[config.mk]
export PLATFORM = ihp-sg13g2
export DESIGN_NAME = div_unit_iter
export DESIGN_NICKNAME = d
export VERILOG_FILES = /design/src/rtl/rv32_pkg.sv /design/src/rtl/div_step.sv /design/src/rtl/div_unit_iter.sv
export SDC_FILE = /design/constraint.sdc
export NUM_CORES = 1
export LEC_CHECK = 0
export BUFFER_PORTS_ARGS = -buffer_cell sg13g2_buf_2
export CORE_UTILIZATION = 50
export DETAILED_ROUTE_END_ITERATION = 10
export GPL_ROUTABILITY_DRIVEN = 0
export PLACE_DENSITY = 0.67
export SYNTH_ARGS = -nofsm -noshare
export SYNTH_HDL_FRONTEND = slang
export SYNTH_SLANG_ARGS = --single-unit
[constraint.sdc]
create_clock -name clk -period 4.55 [get_ports clk]
set_input_delay 0 -clock clk [delete_from_list [all_inputs] [get_ports clk]]
set_output_delay 0 -clock clk [all_outputs]
set_load 0.02 [all_outputs]
[src/rtl/rv32_pkg.sv]
// Shared RV32 definitions for the iterative divider: func3 codes, FSM encoding,
// iteration count and the final sign/special-case result selection.
package rv32_pkg;

  localparam logic [2:0] F3_DIV  = 3'd4;
  localparam logic [2:0] F3_DIVU = 3'd5;
  localparam logic [2:0] F3_REM  = 3'd6;
  localparam logic [2:0] F3_REMU = 3'd7;

  localparam int DIV_ITERS = 32;

  typedef enum logic [1:0] {
    IDLE = 2'd0,
    CALC = 2'd1,
    DONE = 2'd2
  } div_state_t;

  // Divide-by-zero and signed overflow take the RISC-V defined values
  // regardless of what the magnitude datapath produced.
  function automatic logic [31:0] div_fix(
    input logic        is_rem,
    input logic        neg_q,
    input logic        neg_r,
    input logic        div0,
    input logic        ovf,
    input logic [31:0] q_mag,
    input logic [31:0] r_mag,
    input logic [31:0] a_raw
  );
    logic [31:0] res;
    if (div0)
      res = is_rem ? a_raw : 32'hFFFF_FFFF;
    else if (ovf)
      res = is_rem ? 32'd0 : 32'h8000_0000;
    else if (is_rem)
      res = neg_r ? (~r_mag + 32'd1) : r_mag;
    else
      res = neg_q ? (~q_mag + 32'd1) : q_mag;
    return res;
  endfunction

endpackage

[src/rtl/div_step.sv]
// One restoring division iteration: shift in the next dividend bit and keep
// the difference only when the 33-bit trial value covers the divisor.
module div_step (
  input  logic [31:0] rem_in,
  input  logic [31:0] divisor,
  input  logic        dvd_bit,
  output logic [31:0] rem_out,
  output logic        q_bit
);

  logic [32:0] trial;
  logic [32:0] diff;

  assign trial = {rem_in, dvd_bit};
  assign diff  = trial - {1'b0, divisor};
  assign q_bit = (trial >= {1'b0, divisor});
  // When the bit is 0 the trial is below the divisor, so it fits in 32 bits.
  assign rem_out = q_bit ? diff[31:0] : trial[31:0];

endmodule

[src/rtl/div_unit_iter.sv]
// Iterative radix-2 restoring divider for RV32M DIV/DIVU/REM/REMU.
// Define DIV_FAST_SPECIAL_EN to finish divide-by-zero and signed overflow in one cycle.
module div_unit_iter
  import rv32_pkg::*;
(
  input  logic        clk,
  input  logic        rst,
  input  logic        start,
  input  logic [2:0]  func3,
  input  logic [31:0] a,
  input  logic [31:0] b,
  input  logic        kill,
  output logic        busy,
  output logic        done,
  output logic [31:0] result
);

  div_state_t  state_reg;
  logic [4:0]  cnt_reg;
  logic [31:0] rem_reg;
  logic [31:0] dvd_reg;
  logic [31:0] dvs_reg;
  logic [31:0] a_reg;
  logic        is_rem_reg;
  logic        neg_q_reg;
  logic        neg_r_reg;
  logic        div0_reg;
  logic        ovf_reg;

  logic        is_signed;
  logic        is_rem;
  logic        sgn_a;
  logic        sgn_b;
  logic        div0_in;
  logic        ovf_in;
  logic [31:0] mag_a;
  logic [31:0] mag_b;
  logic [31:0] rem_next;
  logic        q_bit;
  logic [31:0] quo_next;

  assign is_signed = (func3 == F3_DIV) || (func3 == F3_REM);
  assign is_rem    = (func3 == F3_REM) || (func3 == F3_REMU);
  assign sgn_a     = is_signed & a[31];
  assign sgn_b     = is_signed & b[31];
  assign mag_a     = sgn_a ? (~a + 32'd1) : a;
  assign mag_b     = sgn_b ? (~b + 32'd1) : b;
  assign div0_in   = (b == 32'd0);
  assign ovf_in    = is_signed && (a == 32'h8000_0000) && (b == 32'hFFFF_FFFF);

  // The dividend register doubles as the quotient: bits leave at the top
  // while quotient bits enter at the bottom.
  div_step u_step (
    .rem_in  (rem_reg),
    .divisor (dvs_reg),
    .dvd_bit (dvd_reg[31]),
    .rem_out (rem_next),
    .q_bit   (q_bit)
  );

  assign quo_next = {dvd_reg[30:0], q_bit};
  assign busy     = (state_reg != IDLE);

  always_ff @(posedge clk or negedge rst) begin
    if (!rst) begin
      state_reg  <= IDLE;
      cnt_reg    <= 5'd0;
      rem_reg    <= 32'd0;
      dvd_reg    <= 32'd0;
      dvs_reg    <= 32'd0;
      a_reg      <= 32'd0;
      is_rem_reg <= 1'b0;
      neg_q_reg  <= 1'b0;
      neg_r_reg  <= 1'b0;
      div0_reg   <= 1'b0;
      ovf_reg    <= 1'b0;
      done       <= 1'b0;
      result     <= 32'd0;
    end else begin
      done <= 1'b0;
      if (kill) begin
        state_reg <= IDLE;
      end else begin
        case (state_reg)
          IDLE: begin
            if (start) begin
              rem_reg    <= 32'd0;
              dvd_reg    <= mag_a;
              dvs_reg    <= mag_b;
              a_reg      <= a;
              is_rem_reg <= is_rem;
              neg_q_reg  <= sgn_a ^ sgn_b;
              neg_r_reg  <= sgn_a;
              div0_reg   <= div0_in;
              ovf_reg    <= ovf_in;
              cnt_reg    <= 5'(DIV_ITERS - 1);
`ifdef DIV_FAST_SPECIAL_EN
              if (div0_in || ovf_in) begin
                state_reg <= DONE;
                done      <= 1'b1;
                result    <= div_fix(is_rem, 1'b0, 1'b0, div0_in, ovf_in,
                                     32'd0, 32'd0, a);
              end else begin
                state_reg <= CALC;
              end
`else
              state_reg <= CALC;
`endif
            end
          end
          CALC: begin
            rem_reg <= rem_next;
            dvd_reg <= quo_next;
            if (cnt_reg == 5'd0) begin
              state_reg <= DONE;
              done      <= 1'b1;
              result    <= div_fix(is_rem_reg, neg_q_reg, neg_r_reg, div0_reg,
                                   ovf_reg, quo_next, rem_next, a_reg);
            end else begin
              cnt_reg <= cnt_reg - 5'd1;
            end
          end
          default: state_reg <= IDLE;
        endcase
      end
    end
  end

endmodule

Word-level counts from Yosys, hierarchy flattened --
Index checks and enable logic that the tools add are counted.
Storage, ports and cells: bits in registers 173, bits in latches 0, bits in writable memories 0, bits in read-only memories 0, word-level logic and storage cells 76, memories 0
Cells by class: add/sub/neg operators 6, multiply operators 0, div/mod/pow operators 0, magnitude comparators 1, equality and inequality tests 10, shift-type cells 0, mux-type cells 24, bitwise gates (word level) 8, reduce and logical (&&, ||, !) cells 14
Operator list (count):
- $mux 32 | 12
- $add 32x1->32 const B | 4
- $not 32->32 | 4
- $pmux 32 s2 | 2
- $eq 32x32->1 const B | 2
- $ge 33x32->1 | 1
- $logic_not 32->1 | 1
- $sub 32x32->32 | 1
- $mux 5 | 2
- $pmux 5 s2 | 1
- $eq 3x3->1 const B | 3
- $reduce_and 3->1 | 3
- $mux 2 | 3
- $ne 3x3->1 const B | 2
- $logic_not 5->1 | 1
- $sub 5x1->5 const B | 1
- $ne 2x2->1 const B | 2
- $pmux 2 s2 | 1
- $reduce_and 4->1 | 1
- $reduce_bool 2->1 | 2
- $mux 1 | 3
- $and 1x1->1 | 2
- $eq 2x1->1 const B | 1
- $logic_and 1x1->1 | 2
- other kinds (5) | 6

Logic depth before layout (Yosys ltp) --
word-level depth 8, mapped depth 26, depth with buffers taken out 16

By module --
From an unflattened synthesis, not the netlist that was laid out.
Second synthesis, totals: cell total of the unflattened synthesis 1612, area total of the unflattened synthesis 23322.0 sq um
Modules (own cells, without submodules):
- div_unit_iter | times used 1, cells an instance 1171, area each 18588.3 sq um
- div_step | times used 1, cells an instance 441, area each 4733.7 sq um

Least setup slack after synthesis --
OpenSTA, ideal clock, no wires.
kind flip-flop to flip-flop, start register dvs_reg[0], end register result[31], arrival 2.846 ns, data required time 4.423 ns, path slack 1.577 ns, stages on the path, launching flop included 27, buffers on the path 10, clock period less this slack 2.973 ns, cells stage by stage dfrbpq_1 > buf_8 > nor2b_1 > buf_4 > nor2_2 > a221oi_1 > buf_4 > o21ai_1 > buf_4 > a21o_2 > buf_8 > nand3_1 > buf_4 > a21o_1 > nand2_1 > buf_4 > or3_1 > a221oi_1 > buf_2 > and4_1 > buf_2 > and4_2 > nor2b_2 > buf_8 > nand4_1 > mux2_1 > nand3_1
On the way: word-level cells in the longest chain between the ends 8
RTL lines:
- start: declaration | RTL line div_unit_iter.sv:22 | logic [31:0] dvs_reg;
- start signal: assignment | RTL line div_unit_iter.sv:89 | dvs_reg <= mag_b;
- $sub 32x32->32 or $ge 33x32->1 (tied branches) | RTL line div_step.sv:15, div_step.sv:16
- $mux 32 | RTL line div_step.sv:18 | assign rem_out = q_bit ? diff[31:0] : trial[31:0];
- $not 32->32 | RTL line rv32_pkg.sv:36 | res = neg_r ? (~r_mag + 32'd1) : r_mag;
- $add 32x1->32 | RTL line rv32_pkg.sv:36
- $mux 32 | RTL line rv32_pkg.sv:36
- $mux 32 (*) | RTL line rv32_pkg.sv:35 | else if (is_rem)
- $mux 32 (*) | RTL line rv32_pkg.sv:33 | else if (ovf)
- $mux 32 (*) | RTL line rv32_pkg.sv:31 | if (div0)
- end signal: assignment | RTL line div_unit_iter.sv:117 | result <= div_fix(is_rem_reg, neg_q_reg, neg_r_reg, div0_reg,
- end: declaration | RTL line div_unit_iter.sv:15 | output logic [31:0] result
Mark *: on every way between the ends. The rest lies on a longest branch, timed or not. A chain may end at the register's enable or synchronous reset.

Final worst setup path --
start register dvs_reg[0], end register result[26]
The elaborated chain is that of the path after synthesis.

==> out/results.txt <==
measured slew at the worst slew-check pin: 541.7 ps
Fmax: 0.2646 GHz
grt ovf: 0
Initial Util: 50.65%
Die X: 260.3 um
peak supply drop: 10.08 mV
Placement Rows: 59
crit end category: flop
Final Max Tran Viols: 0
drt total wl: 57320 um
xor and xnor fraction of the mapped netlist area: 9.382%
mapped cell area: 25370 um2
DRT Pass-1 Iters: 5
status: complete, but fails checks
Worst Clk Skew: 10.96 ps
Diodes inserted: 0
Core ar.: 50100 um2
initial antenna violation count: 0
Crit path arrival time: 4030 ps
Ports: 105
WL/cell: 28.10 um
Final setup violation count: 0
simple-gate portion of the synthesized area: 25.60%
Synth area leader: dfrbpq_1
die area: 67740 um2
# nets final: 2100
Clock Latency Late Sink: 380 ps
post-layout util: 55.91%
Lkg Pwr: 1.537 uW
Required @ worst endpoint: 4800 ps
Yosys cell types: 37
Iter 0 DRT Violations: 980
pin count of the biggest net entering global routing: 17
Synth Instances: 1905
RSZ-0062 raised after global routing: no
first-pass GRT wire length: 88740 um
Post-DP HPWL: 45510 um
Mapped Nets: 1976
CTS tree: built
Fin Setup TNS: 0 ps
failing checks: fanout limit
Worst-path clk slew: 30 ps
Area contributors post-synth: dfrbpq_1 (33%), o21ai_1 (8.8%), nand2_1 (6.8%), buf_1 (5.6%), xnor2_1 (5.3%)
crit share post-route: 83.06%
Syn Area/Cell: 13.32 um2
register area share after synthesis: 33.40%
Main synth FF type: dfrbpq_1
postcts setup bufs: 0
total of fill cells in the finished design: 2854
worst rel slew slack: 78.40%
clk buf depth: 3
Min-Delay Path Class: input pin to flop
port bufs: 104
Num CTS Buffers: 49
largest family of logic cells by synthesized area: simple AND/OR/NAND/NOR gates
post-synthesis compound-gate area fraction: 17.87%
minimum clock period: 3779 ps
Ys Warns: 1
vias in the first global route: 13209
max-fanout violation count: 1
Max Fanout on Critical Path: 7
ratio of cells with drive above 1 in the final layout: 8.676%
post-route ant nets: 0
CTS H-tree lvls: 5
Max Cap Viol: 0
flops & latches, synth: 173
Synth top area share: 33.40%
root buf cell: buf_8
P&R area growth vs syn: 10.39%
post-synthesis mux area share: 3.075%
mean number of vias per cell: 6.602
gr usage total: 10.97%
Hold Vio Cnt, Final: 0
Die Ht: 260.3 um
power per cell area: 245.9 nW/um2
Tapcell Cnt: 0
nature of the critical path startpoint: flop
DR vias: 13468
CP Class: flop to flop
DRC: 0
Sink Count: 173
-- placed cells by master (no fill, tap or decap), types with 2 or more instances in the layout --
master / Yosys / layout
o21ai_1: 247 / 247
nor2_1: 131 / 131
and4_1: 4 / 4
or4_1: 12 / 12
nor4_1: 23 / 23
buf_2: 34 / 104
nand4_1: 28 / 28
nand2b_2: 2 / 2
or3_1: 14 / 14
buf_16: 0 / 16
dfrbpq_1: 173 / 173
nor2b_1: 44 / 44
nor3_2: 4 / 4
nor4_2: 11 / 11
buf_8: 11 / 33
nor2_2: 3 / 3
or2_1: 23 / 23
inv_1: 73 / 86
nand2b_1: 66 / 66
xor2_1: 71 / 71
and2_1: 25 / 25
nand2_1: 239 / 239
mux2_1: 43 / 43
a21o_1: 33 / 33
a221oi_1: 40 / 40
nor3_1: 41 / 41
a22oi_1: 38 / 38
a21oi_1: 94 / 94
xnor2_1: 93 / 93
buf_1: 196 / 150
and3_1: 7 / 7
nand3b_1: 13 / 13
nand3_1: 43 / 43
dlygate4sd3_1: 0 / 82
-- cells in the mapped netlist (3+ instances only) --
cell	instances
and3_1	7
nor2_2	3
nand4_1	28
o21ai_1	247
or3_1	14
or2_1	23
nand3_1	43
mux2_1	43
nor2b_1	44
buf_1	196
nor3_2	4
nand3b_1	13
and4_1	4
nor3_1	41
xor2_1	71
a21o_1	33
nand2_1	239
nor4_2	11
buf_2	34
a22oi_1	38
nor2_1	131
nand2b_1	66
buf_8	11
or4_1	12
inv_1	73
a221oi_1	40
nor4_1	23
and2_1	25
xnor2_1	93
dfrbpq_1	173
buf_4	22
a21oi_1	94
-- per-stage QoR --
stage | setup slack (ps) | cell area [um2] | std cells | power, uW | hold slack [ps]
after floorplan | 1577 | 25370 | 1905 | 4817 | 97.01
after global placement | 958.8 | 25100 | 1896 | 5167 | 200.0
after detailed placement | 853.5 | 25100 | 1896 | 5210 | 190.8
after CTS | 867.2 | 28010 | 2040 | 6851 | 18.20
after global routing | 407.8 | 28010 | 2040 | 7245 | 45.18
final | 770.7 | 28010 | 2040 | 6887 | 36.80
-- power breakdown --
| group | switching, uW | total [uW] | internal [uW] |
|---|---|---|---|
| sequential | 244 | 2680 | 2430 |
| combinational | 1550 | 2620 | 1070 |
| clock | 538 | 1590 | 1050 |
| total | 2330 | 6890 | 4560 |
-- timing repair --
| item | in CTS | in global routing |
|---|---|---|
| hold endpoints to repair | 107 | 0 |
| resized for setup | 0 | 0 |
| hold buffers | 82 | 0 |
-- routing by layer --
| layer | track usage (%) | routed length [um] | up-vias |
|---|---|---|---|
| Metal1 | - | - | 6750 |
| Metal2 | 26.60 | 28470 | 6266 |
| Metal3 | 17.90 | 25960 | 444 |
| Metal4 | 0.2602 | 2883 | 8 |
| Metal5 | 0 | 6 | - |
-- area by class of cell --
| type | instances | area, um2 | area share, % |
|---|---|---|---|
| inverter | 73 | 397.4 | 1.419 |
| clock inverter | 13 | 70.76 | 0.2526 |
| multi-input combinational | 1396 | 14190 | 50.67 |
| clock buffer | 49 | 1504 | 5.370 |
| sequential | 173 | 8475 | 30.26 |
| timing repair buffer | 336 | 3371 | 12.04 |
-- final timing paths --
path | startpoint | endpoint | slack (ps) | cells past startpoint
setup / recovery | dvs_reg[0] | result[26] | 770 | 16
hold reg to reg | result[23] | result[23] | 280 | 2
hold / removal | start | dvd_reg[0] | 40 | 3
min in group asynchronous | rst | result[3] | 270 | 2
setup reg to reg | dvs_reg[0] | result[26] | 770 | 16
max in group asynchronous | rst | dvs_reg[22] | 3020 | 7
-- critical path, stage by stage, from the launching register on --
cell and delay, ps:
dfrbpq_1 240, nor2b_1 290, nor2_2 80, a221oi_1 420, o21ai_1 260, a21o_2 210
nand3_1 130, a21o_1 210, nand2_1 210, or3_1 190, a221oi_1 320, nand4_1 330
nor3_1 250, a21oi_1 130, xnor2_1 130, a221oi_1 170, o21ai_1 80
-- cells by family after synthesis --
| kind of cell | count (synthesis) |
|---|---|
| buffers and inverters | 336 |
| AND/OR/NAND/NOR | 735 |
| multiplexers | 43 |
| AO/OA/AOI/OAI | 454 |
| flip-flops | 173 |
| XOR/XNOR | 164 |
Power figures use the tool's default switching activity.
